$ cat config.mk
export PLATFORM = asap7
export DESIGN_NAME = i2c_reg_controller
export DESIGN_NICKNAME = d
export VERILOG_FILES = /design/src/rtl/i2c_ctrl_pkg.sv /design/src/rtl/i2c_reg_bank.sv /design/src/rtl/i2c_reg_controller.sv
export SDC_FILE = /design/constraint.sdc
export NUM_CORES = 1
export LEC_CHECK = 0
export BUFFER_PORTS_ARGS = -buffer_cell BUFx4_ASAP7_75t_R
export CORE_ASPECT_RATIO = 1.75
export CORE_MARGIN = 2
export CORE_UTILIZATION = 55
export CORNER = BC
export CTS_BUF_LIST = BUFx2_ASAP7_75t_R BUFx4_ASAP7_75t_R BUFx8_ASAP7_75t_R
export DETAILED_ROUTE_END_ITERATION = 8
export HOLD_SLACK_MARGIN = 8.0
export PLACE_DENSITY = 0.85
export SYNTH_ARGS = -nofsm -noshare
export SYNTH_HDL_FRONTEND = slang
export SYNTH_HIERARCHICAL = 1
export SYNTH_MINIMUM_KEEP_SIZE = 0
export SYNTH_SLANG_ARGS = --single-unit
$ cat constraint.sdc
# times in ps, capacitances in fF
create_clock -name clock -period 687 [get_ports clock]
set_input_delay 34.35 -clock clock [delete_from_list [all_inputs] [get_ports clock]]
set_output_delay 34.35 -clock clock [all_outputs]
set_load 1 [all_outputs]
$ cat src/rtl/i2c_ctrl_pkg.sv
// i2c_ctrl_pkg: shared types and constants for the I2C register controller.
//   ctrl_state_t   : transaction sequencer states
//   I2C_SLAVE_ADDR : 7-bit device address matched by the upstream I2C_slave
//   BYTE_W         : register / data byte width
`timescale 1ns/1ps
package i2c_ctrl_pkg;

    localparam logic [6:0] I2C_SLAVE_ADDR = 7'h49;
    localparam int         BYTE_W         = 8;

    typedef enum logic [1:0] {
        IDLE    = 2'd0,
        GET_PTR = 2'd1,
        WR_DATA = 2'd2,
        RD_DATA = 2'd3
    } ctrl_state_t;

endpackage

$ cat src/rtl/i2c_reg_bank.sv
// i2c_reg_bank: NUM_REGS x BYTE_W register storage with read-only masking.
//   clock, reset  : system clock, async active-high reset
//   wr_en_i       : write request at wr_idx_i (dropped if that reg is read-only)
//   wr_idx_i      : write index
//   wr_data_i     : write data
//   wr_ack_o      : write request hits a writable register (combinational)
//   rd_idx_i      : read index
//   rd_data_o     : status byte for read-only regs, stored byte otherwise
//   status_i      : live read-only values, byte i = [8*i +: 8]
//   regs_o        : stored register contents, byte i = [8*i +: 8]
`timescale 1ns/1ps
module i2c_reg_bank
    import i2c_ctrl_pkg::*;
#(
    parameter int                  NUM_REGS = 16,
    parameter int                  PTR_W    = $clog2(NUM_REGS),
    parameter logic [NUM_REGS-1:0] RO_MASK  = '0
) (
    input  logic                       clock,
    input  logic                       reset,
    input  logic                       wr_en_i,
    input  logic [PTR_W-1:0]           wr_idx_i,
    input  logic [BYTE_W-1:0]          wr_data_i,
    output logic                       wr_ack_o,
    input  logic [PTR_W-1:0]           rd_idx_i,
    output logic [BYTE_W-1:0]          rd_data_o,
    input  logic [BYTE_W*NUM_REGS-1:0] status_i,
    output logic [BYTE_W*NUM_REGS-1:0] regs_o
);

    logic [NUM_REGS-1:0][BYTE_W-1:0] regs_q;
    logic [NUM_REGS-1:0][BYTE_W-1:0] status_b;

    assign status_b = status_i;
    assign regs_o   = regs_q;

    // Read-only registers never take master data; their storage stays at reset value.
    assign wr_ack_o = wr_en_i & ~RO_MASK[wr_idx_i];

    always_ff @(posedge clock or posedge reset) begin
        if (reset) begin
            regs_q <= '0;
        end else if (wr_ack_o) begin
            regs_q[wr_idx_i] <= wr_data_i;
        end
    end

    assign rd_data_o = RO_MASK[rd_idx_i] ? status_b[rd_idx_i] : regs_q[rd_idx_i];

endmodule

$ cat src/rtl/i2c_reg_controller.sv
// i2c_reg_controller: maps the byte stream of an I2C slave onto a register bank.
// First byte of a write transaction sets the register pointer, following bytes
// write at the pointer with auto-increment; reads stream from the pointer.
//   clock, reset  : system clock, async active-high reset
//   slv_start     : START / repeated START with address match (slv_rw valid)
//   slv_rw        : 1 = master reads
//   slv_stop      : STOP seen
//   slv_rx_valid  : received byte strobe, slv_rx_data
//   slv_tx_req    : slave wants next byte; answered by slv_tx_valid one cycle later
//   slv_tx_data   : byte to transmit, held until the next request
//   status_in     : live values for read-only registers
//   reg_q         : register contents
//   reg_wr_stb    : register written by master, index in reg_wr_idx
`timescale 1ns/1ps
module i2c_reg_controller
    import i2c_ctrl_pkg::*;
#(
    parameter int                  NUM_REGS = 16,
    parameter int                  PTR_W    = $clog2(NUM_REGS),
    parameter logic [NUM_REGS-1:0] RO_MASK  = '0
) (
    input  logic                       clock,
    input  logic                       reset,
    input  logic                       slv_start,
    input  logic                       slv_rw,
    input  logic                       slv_stop,
    input  logic                       slv_rx_valid,
    input  logic [BYTE_W-1:0]          slv_rx_data,
    input  logic                       slv_tx_req,
    output logic [BYTE_W-1:0]          slv_tx_data,
    output logic                       slv_tx_valid,
    input  logic [BYTE_W*NUM_REGS-1:0] status_in,
    output logic [BYTE_W*NUM_REGS-1:0] reg_q,
    output logic                       reg_wr_stb,
    output logic [PTR_W-1:0]           reg_wr_idx
);

    localparam logic [PTR_W-1:0] PTR_LAST = PTR_W'(NUM_REGS - 1);

    ctrl_state_t       state_q;
    logic [PTR_W-1:0]  ptr_q;
    logic [BYTE_W-1:0] tx_data_q;
    logic              tx_valid_q;
    logic              wr_stb_q;
    logic [PTR_W-1:0]  wr_idx_q;

    logic [PTR_W-1:0]  ptr_inc_d;
    logic [PTR_W-1:0]  ptr_set_d;
    logic              wr_req;
    logic              wr_ack;
    logic [BYTE_W-1:0] rd_data;

    // Explicit wrap so non-power-of-two bank sizes also roll over to 0.
    assign ptr_inc_d = (ptr_q == PTR_LAST) ? '0 : ptr_q + 1'b1;
    // Out-of-range pointer bytes clamp to the last register.
    assign ptr_set_d = ({1'b0, slv_rx_data} < 9'(NUM_REGS)) ? slv_rx_data[PTR_W-1:0] : PTR_LAST;

    // Uses the pre-START state, so a byte coincident with a new START is still written.
    assign wr_req = (state_q == WR_DATA) && slv_rx_valid;

    i2c_reg_bank #(
        .NUM_REGS (NUM_REGS),
        .PTR_W    (PTR_W),
        .RO_MASK  (RO_MASK)
    ) u_bank (
        .clock     (clock),
        .reset     (reset),
        .wr_en_i   (wr_req),
        .wr_idx_i  (ptr_q),
        .wr_data_i (slv_rx_data),
        .wr_ack_o  (wr_ack),
        .rd_idx_i  (ptr_q),
        .rd_data_o (rd_data),
        .status_i  (status_in),
        .regs_o    (reg_q)
    );

    always_ff @(posedge clock or posedge reset) begin
        if (reset) begin
            state_q    <= IDLE;
            ptr_q      <= '0;
            tx_data_q  <= '0;
            tx_valid_q <= 1'b0;
            wr_stb_q   <= 1'b0;
            wr_idx_q   <= '0;
        end else begin
            tx_valid_q <= 1'b0;
            wr_stb_q   <= 1'b0;

            // Byte / request handling in the current transaction.
            case (state_q)
                GET_PTR: begin
                    if (slv_rx_valid) begin
                        ptr_q   <= ptr_set_d;
                        state_q <= WR_DATA;
                    end
                end
                WR_DATA: begin
                    if (slv_rx_valid) begin
                        ptr_q <= ptr_inc_d;
                        if (wr_ack) begin
                            wr_stb_q <= 1'b1;
                            wr_idx_q <= ptr_q;
                        end
                    end
                end
                RD_DATA: begin
                    if (slv_tx_req) begin
                        tx_data_q  <= rd_data;
                        tx_valid_q <= 1'b1;
                        ptr_q      <= ptr_inc_d;
                    end
                end
                default: ;
            endcase

            // Bus events override the state chosen above; START beats STOP.
            if (slv_stop) begin
                state_q <= IDLE;
            end
            if (slv_start) begin
                state_q <= slv_rw ? RD_DATA : GET_PTR;
            end
        end
    end

    assign slv_tx_data  = tx_data_q;
    assign slv_tx_valid = tx_valid_q;
    assign reg_wr_stb   = wr_stb_q;
    assign reg_wr_idx   = wr_idx_q;

endmodule

## Yosys cells after proc, flatten, opt, wreduce, memory -nomap -nowiden

Memory sizes are Yosys's and may differ from the RTL's.
Cells that the tools add are included.

| word-level totals | value |
|---|---|
| flip-flop bits (word level) | 148 |
| bits in latches | 0 |
| memory bits (writable) | 0 |
| memory bits (read-only) | 16 |
| input port bits | 143 |
| logic and storage cells | 70 |
| memories kept | 1 |

| operators by class | value |
|---|---|
| add/sub/neg operators | 1 |
| $mul | 0 |
| div/mod/pow operators | 0 |
| $lt $le $gt $ge | 3 |
| equality and inequality tests | 7 |
| shifts and indexed selects | 0 |
| mux-type cells | 25 |
| bitwise gates (word level) | 2 |
| reduce and logical (&&, ||, !) cells | 9 |

Memories:

| name | words | bits a word | rd ports | clocked after memory_dff | write ports | line | source |
|---|---|---|---|---|---|---|---|
| (name not given) | 16 | 1 | 1 | 0 | 0 | i2c_reg_bank.sv:38 | `assign wr_ack_o = wr_en_i & ~RO_MASK[wr_idx_i];` |

Operators with widths:

| operator | number |
|---|---|
| 128-bit bitwise mux | 1 |
| 8-bit binary-select mux with 4-bit select | 2 |
| 8-bit demux with 4-bit select | 1 |
| 8-bit 2-to-1 mux | 4 |
| 4-bit 2-to-1 mux | 5 |
| 4-bit one-hot mux with 3 select lines | 1 |
| 2-bit 2-to-1 mux | 5 |
| 3-bit nonzero test | 3 |
| 8-bit by 5-bit less-than comparator with 1-bit output, second input constant | 1 |
| 1-bit 2-to-1 mux | 6 |
| 2-bit inequality test, second input constant | 3 |
| 4-bit by 5-bit less-than comparator with 1-bit output, second input constant | 1 |
| 4-bit by 1-bit adder with 4-bit output, second input constant | 1 |
| 2-bit equality test, second input constant | 2 |
| 4-bit equality test, second input constant | 1 |
| 4-bit by 1-bit greater-or-equal comparator with 1-bit output, second input constant | 1 |
| 2-bit AND reduction | 2 |
| 4-bit AND reduction | 1 |
| 3-bit AND reduction | 1 |
| 2-bit by 1-bit equality test with 1-bit output, second input constant | 1 |
| 1-bit logical AND | 2 |
| 1-bit bitwise AND | 1 |
| 1-bit inverter | 1 |

## Longest topological paths before layout

Gate-level depths: netlist of the first run.

| depth | value |
|---|---|
| depth after elaboration | 7 |
| depth in mapped cells | 10 |
| depth with buffers taken out | 7 |

## Cells and area by module

Netlist of the first run, hierarchy kept.

Modules (own cells, without submodules):

| module | times used | cells each | area each (um^2) | sequential area each (um^2) |
|---|---|---|---|---|
| i2c_reg_bank | 1 | 761 | 105.413 | 48.522 |
| i2c_reg_controller | 1 | 111 | 15.557 | 7.582 |

## Least setup slack after synthesis of the first run

Ideal clock, no wire load.

| timing | value |
|---|---|
| path type | register to register |
| from | reg state_q[1] |
| to | reg u_bank.regs_q (netlist bit u_bank/regs_o[0]) |
| library setup time | 14.7 ps |
| arrival time | 215.1 ps |
| path slack | 457.2 ps |
| stages on the path, launching flop included | 10 |
| buffers on the path | 3 |
| cells stage by stage | DFFASRHQNx1 > BUFx6f > OR3x2 > INVx2 > INVx3 > OR5x1 > BUFx6f > BUFx6f > NAND2x1 > OA21x2 |

| between the ends | value |
|---|---|
| longest elaborated chain between the ends | 3 |

RTL lines:

| element | line | source |
|---|---|---|
| from (decl) | i2c_reg_controller.sv:40 | `ctrl_state_t state_q;` |
| from (signal assigned) | i2c_reg_controller.sv:122 | `state_q <= slv_rw ? RD_DATA : GET_PTR;` |
| 2-bit equality test | i2c_reg_controller.sv:59 | `assign wr_req = (state_q == WR_DATA) && slv_rx_valid;` |
| 1-bit logical AND | i2c_reg_controller.sv:59 |  |
| via wr_req | i2c_reg_controller.sv:49 | `logic wr_req;` |
| 1-bit bitwise AND | i2c_reg_bank.sv:38 |  |
| to (signal, indexed assignment) | i2c_reg_bank.sv:44 | `regs_q[wr_idx_i] <= wr_data_i;` |
| to (decl) | i2c_reg_bank.sv:31 | `logic [NUM_REGS-1:0][BYTE_W-1:0] regs_q;` |

The timed path passes the listed nets, and every way through them passes these cells.
A chain may end at the register's enable or synchronous reset.

## Final worst setup path of the first run

| timing | value |
|---|---|
| from | reg ptr_q[0] |
| to | reg tx_data_q[4], in the netlist slv_tx_data[4] |

| between the ends | value |
|---|---|
| longest elaborated chain between the ends | 3 |
| elaborated cells on any way between the ends | 7 |

RTL lines:

| element | line | source |
|---|---|---|
| from (decl) | i2c_reg_controller.sv:41 | `logic [PTR_W-1:0] ptr_q;` |
| from (signal assigned) | i2c_reg_controller.sv:94 | `ptr_q <= ptr_set_d;` |
| from (signal assigned) | i2c_reg_controller.sv:100 | `ptr_q <= ptr_inc_d;` |
| from (signal assigned) | i2c_reg_controller.sv:111 | `ptr_q <= ptr_inc_d;` |
| memory read 16 x 1 bit or 8-bit binary-select mux with 4-bit select (tied branches) | - |  |
| 1-bit 2-to-1 mux or 8-bit 2-to-1 mux (tied branches) | - |  |
| 8-bit 2-to-1 mux * | i2c_reg_bank.sv:48 | `assign rd_data_o = RO_MASK[rd_idx_i] ? status_b[rd_idx_i] : regs_q[rd_idx_i];` |
| via rd_data[4] | i2c_reg_controller.sv:51 | `logic [BYTE_W-1:0] rd_data;` |
| to (signal assigned) | i2c_reg_controller.sv:109 | `tx_data_q <= rd_data;` |
| to (decl) | i2c_reg_controller.sv:42 | `logic [BYTE_W-1:0] tx_data_q;` |

Mark *: on every way through the listed nets, which the timed path passes. The rest lies on a longest branch. The select of a mux whose other input is x is not followed.

==> results of run 1 <==
## routing by layer
layer  GRT usage (%)  share of wire (%)
M2              19.6                 30
M3              22.5                 54
M4              4.08                 12
M5              3.16                4.0
M6                 0                  0
M7                 0                  0
## flip-flops by register name, indices dropped and copies added, names as in the netlist
register       cells
slv_tx_data        8
ptr_q              4
reg_wr_idx         4
u_bank/regs_o    128
slv_tx_valid       1
reg_wr_stb         1
state_q            2
## cells in the final DEF, fill, tap and decap left out, drive strengths merged, types with 3 or more instances in the layout
| cell type | n |
|---|---|
| OR5 | 7 |
| TIEHI | 148 |
| OA21 | 141 |
| DFFASRHQN | 148 |
| OA33 | 16 |
| NAND2 | 203 |
| BUF | 195 |
| AND2 | 12 |
| OA211 | 67 |
| INV | 173 |
| OR3 | 10 |
| OR2 | 12 |
| NOR2 | 3 |
| OR4 | 6 |
## worst min-delay path: cells and delay by family
kind	cells	cell delay [ps]
buffers and inverters	3	63
## worst max path at each step
stage	start	end	slack, ps	cells after the start
floorplan	reset	u_bank/regs_o[0]$_DFFE_PP0P_	415	1
global placement	ptr_q[0]$_DFFE_PP0P_	slv_tx_data[5]$_DFFE_PP0P_	321	7
detailed placement	ptr_q[0]$_DFFE_PP0P_	slv_tx_data[5]$_DFFE_PP0P_	327	7
CTS	ptr_q[0]$_DFFE_PP0P_	slv_tx_data[5]$_DFFE_PP0P_	317	7
global route	ptr_q[0]$_DFFE_PP0P_	slv_tx_data[4]$_DFFE_PP0P_	297	7
finish	ptr_q[0]$_DFFE_PP0P_	slv_tx_data[4]$_DFFE_PP0P_	301	7
## timing repair
item | in CTS | in global routing
resized for setup | 0 | 0
endpoints found under the setup margin | 0 | 0
setup buffers | 0 | 0
hold buffers | 16 | 1
endpoints found under the hold margin | 98 | 1
## report_power, final
part	switching, mW	total [mW]	internal, mW
combinational	0.309	0.747	0.438
clock	0.128	0.266	0.138
sequential	0.104	0.586	0.483
total	0.541	1.60	1.06
## per-stage QoR
stage	instances	utilization [%]	power, mW	setup slack (ps)	hold WS (ps)
after floorplan	1018	-	1.09	415	35.7
after global placement	1250	64.5	1.33	321	47.9
after detailed placement	1250	64.5	1.34	327	47.7
after CTS	1298	67.0	1.60	317	8.71
after global routing	1299	67.1	1.65	297	15.1
final	1299	67.1	1.60	301	16.3
## area by class of cell
class                      count  area (µm²)  area share [%]
multi-input combinational    491        49.2            33.9
sequential                   148        56.1            38.7
tap                          144        4.20            2.90
inverter                     161        7.30            5.04
timing repair buffer         175        17.4            12.0
clock buffer                  20        3.43            2.36
tie                          148        6.47            4.46
clock inverter                12       0.948           0.653
## logic make-up after synthesis
| group | count (synthesis) | share of synthesized area (%) |
|---|---|---|
| buffers and inverters | 231 | 12.9 |
| flip-flops | 148 | 46.4 |
| AO/OA/AOI/OAI | 234 | 21.5 |
| AND/OR/NAND/NOR | 257 | 19.1 |
| other | 2 | 0.0723 |
==> run summary, run 1 <==
* 0 — count of final setup violators
* 373 µm — length of routed M4 wiring
* 0 — final antenna diode count
* 4.48 ps — Max Clock Skew
* buffers and inverters — category of cells accounting for the largest share of critical-path delay
* 4520 µm — global-route wire length before repair
* DFFASRHQNx1_ASAP7_75t_R — leading area contributor after synthesis
* 72 — num rows
* 8,935 — count of vias placed by the detailed router
* 0 — residual DRC count
* 2 — maximum clock path buffer count
* 28.0% — Relative slew margins
* 55.9% — initial core utilization
* 33 — YS warnings
* slv_tx_data[4]$_DFFE_PP0P_ — capture point of the worst reg-to-reg path
* 148 — clock sink count
* 121 µm² — post-synthesis cell area
* 90 ps — Slowest Stage Delay on Critical Path
* 14 ps — clock-pin slew on the worst setup and hold paths
* 156 — buffers added on ports
* 4.44 mV — Worst IR Drop VDD
* 285 — Boundary Pins
* 301 ps — setup slack, reg-to-reg
* 33 — number of distinct standard cells referenced by the synthesized netlist
* 100% — share of flip-flops with an asynchronous set or reset after synthesis
* 872 — cells after synthesis
* 234 — count of routing violations after the opening detailed-route iteration
* 439 ps — WP data arrival
* no — unrepaired setup endpoints after global routing
* 56.2% — part of the cycle the worst path needs
* 15.2 µm — die outline width
* 2.33 µm — average routed wire per standard cell
* 145 µm² — final instance area
* 0 — final hold violation count
* 46.4% — fraction of post-synthesis cell area in the top cell type by area
* 2240 µm — DP Wirelength
* 148 — flip-flop and latch count after synthesis
* 1,154 — fillcell total
* 60 ps — clock insertion delay at the later pin of the skew report
* 87.1 nW — Leak
* 0 — remaining antenna violation count after routing
* 0 — MaxCap Viol Count
* NAND2x1_ASAP7_75t_R — most frequently used cell type in the post-synthesis netlist
* 4 — iteration count of the initial detailed-routing pass
* 1620 µm — M3 wire len
* 0 — final max-slew violation count
* 10.2% — GR Util All Layers
* 0 ps — Setup Total Neg Slack
* 1,285 — NumNets Final
* 17 — number of buffers created by CTS
* 907 µm — M2 routed wirelength after detailed routing
* in -> async — Min-Delay Path Class
* 2590 MHz — maximum achievable frequency
* 0.577 — placer congestion estimate
* 4 — total number of H-tree levels
* 11,000 nW/µm² — power per cell area
* DFFASRHQNx1_ASAP7_75t_R, NAND2x1_ASAP7_75t_R, OA21x2_ASAP7_75t_R — largest cells by area after synthesis
* 88 — maximum number of pins on one net before global-route repair
* 19.9% — area added between synthesis and finish
* 46 — peak fanout along the critical path
* register — startpoint type of the worst setup path
* 40.8% — proportion of layout cells with a drive suffix above 1
* BUFx4_ASAP7_75t_R — root buffer selected by CTS
* 2 — Bufs and invs on worst path
* 23.6 µm — die outline height
* 7 — R2R depth
* 7,944 — vias in the first global route
* 359 µm² — full die area
* register — nature of the critical path endpoint
* 230 ps — Worst Tran Pin Value
* 386 ps — fin crit period
* reg -> reg — category of the critical setup timing path
* INVx1_ASAP7_75t_R — CP max-delay cell
* 216 µm² — core area
* ptr_q[0]$_DFFE_PP0P_ — FF-to-FF Start
* 0.139 µm² — Avg Synthesized Cell Area
* NAND2x1_ASAP7_75t_R, INVx1_ASAP7_75t_R, DFFASRHQNx1_ASAP7_75t_R — most common library cells after synthesis
* 6.88 — Via-to-Cell Ratio
* completed — run status
* 0 — overflow left after global routing
* 139 µm² — placed inst area
* INVx2, INVx1, OA211x2, OA33x2, AND2x2, OR2x2, OA21x2 — worst path cell trace
* done — CTS tree
* 3020 µm — wire length reported by the detailed router
* 740 ps — required time reported for the critical path endpoint
* 46.4% — sequential share of the synthesized area
* DFFASRHQNx1_ASAP7_75t_R — Most used DFF post-synth
Note: power is estimated with default switching activity, not from simulation.
==> run 2: changes to the inputs <==
--- a/config.mk
+++ b/config.mk
@@ -8,12 +8,12 @@
 export BUFFER_PORTS_ARGS = -buffer_cell BUFx4_ASAP7_75t_R
 export CORE_ASPECT_RATIO = 1.75
 export CORE_MARGIN = 2
-export CORE_UTILIZATION = 55
+export CORE_UTILIZATION = 54
 export CORNER = BC
 export CTS_BUF_LIST = BUFx2_ASAP7_75t_R BUFx4_ASAP7_75t_R BUFx8_ASAP7_75t_R
 export DETAILED_ROUTE_END_ITERATION = 8
 export HOLD_SLACK_MARGIN = 8.0
-export PLACE_DENSITY = 0.85
+export PLACE_DENSITY = 0.83
 export SYNTH_ARGS = -nofsm -noshare
 export SYNTH_HDL_FRONTEND = slang
 export SYNTH_HIERARCHICAL = 1
==> constraint.sdc (replaced) <==
# times in ps, capacitances in fF
create_clock -name clock -period 370 [get_ports clock]
set_input_delay 18.5 -clock clock [delete_from_list [all_inputs] [get_ports clock]]
set_output_delay 18.5 -clock clock [all_outputs]
set_load 1 [all_outputs]
==> run summary, run 2 (synthesized netlist as in run 1, its figures left out) <==
* 1,301 — NumNets Final, was 1,285
* 8.79 mV — Worst IR Drop VDD, was 4.44 mV
* 3520 MHz — maximum achievable frequency, was 2590 MHz
* 35.9% — Relative slew margins, was 28.0%
* 0 — final hold violation count, unchanged
* 8,106 — vias in the first global route, was 7,944
* 16 — peak fanout along the critical path, was 46
* 2.96 mW — total power, was 1.60 mW
* 2.40 µm — average routed wire per standard cell, was 2.33 µm
* BUFx4_ASAP7_75t_R — root buffer selected by CTS, unchanged
* 0 — remaining antenna violation count after routing, unchanged
* 0 — final antenna diode count, unchanged
* 146 µm² — final instance area, was 145 µm²
* 4.33 ps — Max Clock Skew, was 4.48 ps
* 41.5% — proportion of layout cells with a drive suffix above 1, was 40.8%
* 329 ps — WP data arrival, was 439 ps
* 15.9% — clock power share, was 16.6%
* in -> async — Min-Delay Path Class, unchanged
* NAND2x1_ASAP7_75t_R, BUFx4_ASAP7_75t_R, INVx1_ASAP7_75t_R — commonest cells after routing, fill and taps aside, unchanged
* 9,157 — count of vias placed by the detailed router, was 8,935
* 0 — total of cells resized after clock tree synthesis, unchanged
* NAND2x1_ASAP7_75t_R — most common cell after layout, fill and taps aside, unchanged
* 364 µm² — full die area, was 359 µm²
* 6.97 — Via-to-Cell Ratio, was 6.88
* 284 ps — fin crit period, was 386 ps
* 2260 µm — DP Wirelength, was 2240 µm
* OR3x2, INVx2, INVx3, OR5x1, NAND2x1, OA21x2 — worst path cell trace, was INVx2, INVx1, OA211x2, OA33x2, AND2x2, OR2x2, OA21x2
* 205 ps — Worst Tran Pin Value, was 230 ps
* 33.7% — switching portion of total power, was 33.8%
* 0 — final max-slew violation count, unchanged
* 20,200 nW/µm² — power per cell area, was 11,000 nW/µm²
* 17 — number of buffers created by CTS, unchanged
* 88.0 nW — Leak, was 87.1 nW
* 21.0% — area added between synthesis and finish, was 19.9%
* register — nature of the critical path endpoint, unchanged
* 73 ps — Slowest Stage Delay on Critical Path, was 90 ps
* done — CTS tree, unchanged
* 72 — maximum number of pins on one net before global-route repair, was 88
* 47.3% — power share of the combinational group, was 46.7%
* OR5x1_ASAP7_75t_R — CP max-delay cell, was INVx1_ASAP7_75t_R
* 67.0% — core occupancy in the finished layout, was 67.1%
* 55.4% — initial core utilization, was 55.9%
* 995 µW — P_sw, was 541 µW
* reg -> reg — category of the critical setup timing path, unchanged
* no — unrepaired setup endpoints after global routing, unchanged
* 10.5% — GR Util All Layers, was 10.2%
* 15.3 µm — die outline width, was 15.2 µm
* 4 — iteration count of the initial detailed-routing pass, unchanged
* 4 — total number of H-tree levels, unchanged
* completed — run status, unchanged
* 285 — Boundary Pins, unchanged
* 60 ps — clock insertion delay at the later pin of the skew report, about the same
* 4700 µm — global-route wire length before repair, was 4520 µm
* 0.582 — placer congestion estimate, was 0.577
* 36.8% — Reg power frac, was 36.7%
* 156 — buffers added on ports, unchanged
* register — startpoint type of the worst setup path, unchanged
* 0 — count of final setup violators, unchanged
* 29 — Post-CTS Hold Fix Bufs, was 16
* 76.7% — part of the cycle the worst path needs, was 56.2%
* 202 — count of routing violations after the opening detailed-route iteration, was 234
* 13 ps — clock-pin slew on the worst setup and hold paths, was 14 ps
* 416 ps — required time reported for the critical path endpoint, was 740 ps
* 148 — clock sink count, unchanged
* 0 — overflow left after global routing, unchanged
* 3150 µm — wire length reported by the detailed router, was 3020 µm
* 72 — num rows, unchanged
* 0 — number of buffers inserted to repair setup after CTS, unchanged
* 0 ps — Setup Total Neg Slack, unchanged
* 23.8 µm — die outline height, was 23.6 µm
* 2 — maximum clock path buffer count, unchanged
* 1.96 mW — design internal power, was 1.06 mW
* 0 — MaxCap Viol Count, unchanged
* 140 µm² — placed inst area, was 139 µm²
* 128 — max reg flops, unchanged
* 218 µm² — core area, was 216 µm²
* 0 — residual DRC count, unchanged
-- run 2: cell count changes in the layout (fill, tap and decap cells not counted) --
| cell | change |
|---|---|
| INVx3_ASAP7_75t_R | -1 |
| INVx5_ASAP7_75t_R | -2 |
| INVx4_ASAP7_75t_R | -2 |
| BUFx24_ASAP7_75t_R | +1 |
| BUFx3_ASAP7_75t_R | +2 |
| INVx2_ASAP7_75t_R | +4 |
| BUFx8_ASAP7_75t_R | -1 |
| BUFx2_ASAP7_75t_R | +13 |
| BUFx6f_ASAP7_75t_R | +1 |
-- run 2: power groups by stage --
stage / Combinational, mW / Clock [mW] / Sequential [mW]
final: 1.40 / 0.469 / 1.09
after global routing: 1.46 / 0.488 / 1.10
after CTS: 1.40 / 0.469 / 1.09
after detailed placement: 1.39 / 0 / 1.10
after global placement: 1.38 / 0 / 1.10
after floorplan: 0.946 / 0 / 1.08
-- run 2: final cells by class --
| cell class | instances | area (µm²) |
|---|---|---|
| Sequential cell | 148 | 56.1 |
| Tie cell | 148 | 6.47 |
| Timing Repair Buffer | 191 | 19.0 |
| Inverter | 161 | 7.30 |
| Clock inverter | 11 | 0.729 |
| Clock buffer | 20 | 3.32 |
| Tap cell | 144 | 4.20 |
| Multi-Input combinational cell | 491 | 49.2 |
| Fill cell | 1164 | 72.0 |
-- run 2: routing by layer --
layer	GRT usage (%)	wire length [µm]	vias to the layer above
M1	-	-	3223
M2	19.9	898	5028
M3	22.8	1640	771
M4	4.28	424	125
M5	3.85	160	6
M6	0.326	12	4
M7	0.417	15	-
-- run 2: path summary, 6_finish.rpt --
check | startpoint | to | slack (ps) | cells past startpoint
worst min register to register | u_bank/regs_o[78]$_DFFE_PP0P_ | u_bank/regs_o[78]$_DFFE_PP0P_ | 49 | 2
worst max register to register | state_q[1]$_DFFE_PP0P_ | u_bank/regs_o[33]$_DFFE_PP0P_ | 86 | 6
worst min-delay path | reset | u_bank/regs_o[12]$_DFFE_PP0P_ | 6 | 3
min in group clock | slv_rw | state_q[1]$_DFFE_PP0P_ | 13 | 5
worst max-delay path | state_q[1]$_DFFE_PP0P_ | u_bank/regs_o[33]$_DFFE_PP0P_ | 86 | 6
max in group asynchronous | reset | u_bank/regs_o[37]$_DFFE_PP0P_ | 249 | 4
-- run 2: metrics by stage --
| stage | worst slack (ps) | std cells | hold slack, ps |
|---|---|---|---|
| 2_1_floorplan | 113 | 1018 | 19.8 |
| 3_3_place_gp | 98.7 | 1254 | 38.6 |
| 3_5_place_dp | 97.6 | 1254 | 38.8 |
| 4_1_cts | 92.2 | 1314 | 11.1 |
| 5_1_grt | 84.1 | 1314 | 9.49 |
| 6_report | 86.2 | 1314 | 5.83 |
-- run 2: worst max-delay path, delay by kind of cell, from the launching register on --
kind | cells | cell delay (ps)
compound gates | 1 | 18
buf+inv | 2 | 33
flops | 1 | 69
simple gates | 3 | 135
==> run 3: changes to the inputs <==
==> constraint.sdc (replaced) <==
# times in ps, capacitances in fF
create_clock -name clock -period 274 [get_ports clock]
set_input_delay 13.7 -clock clock [delete_from_list [all_inputs] [get_ports clock]]
set_output_delay 13.7 -clock clock [all_outputs]
set_load 1 [all_outputs]
==> run summary, run 3 (synthesized netlist as in run 1, its figures left out) <==
* 28.2 ps — Setup WS pre-CTS, was 97.6 ps
* 0 ps — Setup Total Neg Slack, unchanged
* 47.6% — power share of the combinational group, was 47.3%
* 23.5% — area added between synthesis and finish, was 21.0%
* 304 — count of routing violations after the opening detailed-route iteration, was 202
* 0.577 — placer congestion estimate, was 0.582
* 15.3 µm — die outline width, unchanged
* 13 ps — clock-pin slew on the worst setup and hold paths, about the same
* NAND2x1_ASAP7_75t_R, BUFx4_ASAP7_75t_R, INVx1_ASAP7_75t_R — commonest cells after routing, fill and taps aside, unchanged
* 9,208 — count of vias placed by the detailed router, was 9,157
* 2 — maximum clock path buffer count, unchanged
* 23.8 µm — die outline height, unchanged
* 148 — clock sink count, unchanged
* 311 ps — WP data arrival, was 329 ps
* 0 — remaining antenna violation count after routing, unchanged
* 1720 µm — M3 wire len, was 1640 µm
* completed — run status, unchanged
* 0 — residual DRC count, unchanged
* register — nature of the critical path endpoint, unchanged
* 0 — MaxCap Viol Count, unchanged
* 2310 µm — DP Wirelength, was 2260 µm
* 218 µm² — core area, unchanged
* 0 — final hold violation count, unchanged
* 17 — number of buffers created by CTS, unchanged
* 285 — Boundary Pins, unchanged
* 61 ps — clock insertion delay at the later pin of the skew report, was 60 ps
* 16.1% — clock power share, was 15.9%
* 1.36 mW — P_sw, was 995 µW
* 1,329 — NumNets Final, was 1,301
* 256 ps — fin crit period, was 284 ps
* 927 µm — M2 routed wirelength after detailed routing, was 898 µm
* reg -> reg — category of the critical setup timing path, unchanged
* 0 — final max-slew violation count, unchanged
* 33.5% — switching portion of total power, was 33.7%
* 17.9 ps — fin worst setup slack, was 86.2 ps
* 8,181 — vias in the first global route, was 8,106
* 18 — peak fanout along the critical path, was 16
* 128 — max reg flops, unchanged
* INVx2, INVx1, BUFx6f, OA211x2, OA33x2, AND2x2, OR2x2, OA21x2 — worst path cell trace, was OR3x2, INVx2, INVx3, OR5x1, NAND2x1, OA21x2
* done — CTS tree, unchanged
* 61.2% — Relative slew margins, was 35.9%
* 27,100 nW/µm² — power per cell area, was 20,200 nW/µm²
* DFFASRHQNx1_ASAP7_75t_R — CP max-delay cell, was OR5x1_ASAP7_75t_R
* 364 µm² — full die area, unchanged
* 0 — final antenna diode count, unchanged
* 443 µm — length of routed M4 wiring, was 424 µm
* 10.7% — GR Util All Layers, was 10.5%
* 4.23 ps — Max Clock Skew, was 4.33 ps
* BUFx4_ASAP7_75t_R — root buffer selected by CTS, unchanged
* 156 — buffers added on ports, unchanged
* 3900 MHz — maximum achievable frequency, was 3520 MHz
* 328 ps — required time reported for the critical path endpoint, was 416 ps
* 2.40 µm — average routed wire per standard cell, about the same
* register — startpoint type of the worst setup path, unchanged
* 3 — Bufs and invs on worst path, was 2
* 4.05 mW — total power, was 2.96 mW
* 6.86 — Via-to-Cell Ratio, was 6.97
* 4740 µm — global-route wire length before repair, was 4700 µm
* 55.4% — initial core utilization, unchanged
* compound AO/OA/AOI/OAI gates — category of cells accounting for the largest share of critical-path delay, was simple AND/OR/NAND/NOR gates
* 2.69 mW — design internal power, was 1.96 mW
* 93.5% — part of the cycle the worst path needs, was 76.7%
* 42.9% — proportion of layout cells with a drive suffix above 1, was 41.5%
* 59 — maximum number of pins on one net before global-route repair, was 72
* 4 — iteration count of the initial detailed-routing pass, unchanged
* 91.9 nW — Leak, was 88.0 nW
* 58 ps — Slowest Stage Delay on Critical Path, was 73 ps
* 3220 µm — wire length reported by the detailed router, was 3150 µm
* 124 ps — Worst Tran Pin Value, was 205 ps
* 4 — total number of H-tree levels, unchanged
* 0 — overflow left after global routing, unchanged
* NAND2x1_ASAP7_75t_R — most common cell after layout, fill and taps aside, unchanged
* 36.2% — Reg power frac, was 36.8%
* no — unrepaired setup endpoints after global routing, unchanged
* 0 — count of final setup violators, unchanged
* 10.7 mV — Worst IR Drop VDD, was 8.79 mV
* in -> reg — Min-Delay Path Class, was in -> async
* 72 — num rows, unchanged
run 3: area by class of cell:
cell class,instances,area (µm²)
clock buffer,22,3.57
timing repair buffer,219,22.0
tap,144,4.20
multi-input combinational,491,49.2
clock inverter,9,0.656
fill,1135,68.9
tie,148,6.47
inverter,161,7.30
sequential,148,56.1
run 3: power groups by stage:
| stage | Clock, mW | Combinational (mW) | Sequential, mW |
|---|---|---|---|
| finish | 0.654 | 1.93 | 1.47 |
| detailed placement | 0 | 1.92 | 1.48 |
| floorplan | 0 | 1.28 | 1.46 |
| global placement | 0 | 1.90 | 1.48 |
| CTS | 0.654 | 1.94 | 1.47 |
| global route | 0.679 | 2.01 | 1.48 |
run 3: worst paths after layout:
path	start	end	slack, ps	cells after the start
setup / recovery	ptr_q[0]$_DFFE_PP0P_	slv_tx_data[4]$_DFFE_PP0P_	18	8
hold / removal	slv_rx_data[3]	ptr_q[3]$_DFFE_PP0P_	12	5
hold reg to reg	u_bank/regs_o[104]$_DFFE_PP0P_	u_bank/regs_o[104]$_DFFE_PP0P_	48	2
max in group asynchronous	reset	u_bank/regs_o[75]$_DFFE_PP0P_	182	7
setup reg to reg	ptr_q[0]$_DFFE_PP0P_	slv_tx_data[4]$_DFFE_PP0P_	18	8
min in group asynchronous	reset	u_bank/regs_o[30]$_DFFE_PP0P_	19	6
run 3: what timing repair did:
item,CTS,global route
resized for setup,0,0
setup endpoints to repair,0,0
hold buffers,36,0
hold endpoints to repair,199,0
setup buffers,0,0
run 3: tightest hold or removal path: cells and delay by family:
kind / cells / cell delay, ps
AOI/OAI and AO/OA: 1 / 12
buffers and inverters: 2 / 30
and+or+nand+nor: 2 / 28
run 3: stage by stage:
| step | instance area (µm²) | utilization (%) | cells | hold slack [ps] |
|---|---|---|---|---|
| after floorplan | 127 | - | 1018 | 15.0 |
| after global placement | 143 | 65.3 | 1275 | 33.8 |
| after detailed placement | 143 | 65.3 | 1275 | 34.7 |
| after CTS | 149 | 68.4 | 1342 | 9.69 |
| after global routing | 149 | 68.4 | 1342 | 10.6 |
| final | 149 | 68.4 | 1342 | 11.9 |
run 3: metal layers:
metal	track usage, %	vias up	share of wire, %
M4	4.13	115	14
M1	-	3279	-
M3	23.5	787	53
M7	0	-	0
M5	3.29	0	4.0
M6	0	0	0
M2	20.9	5027	29
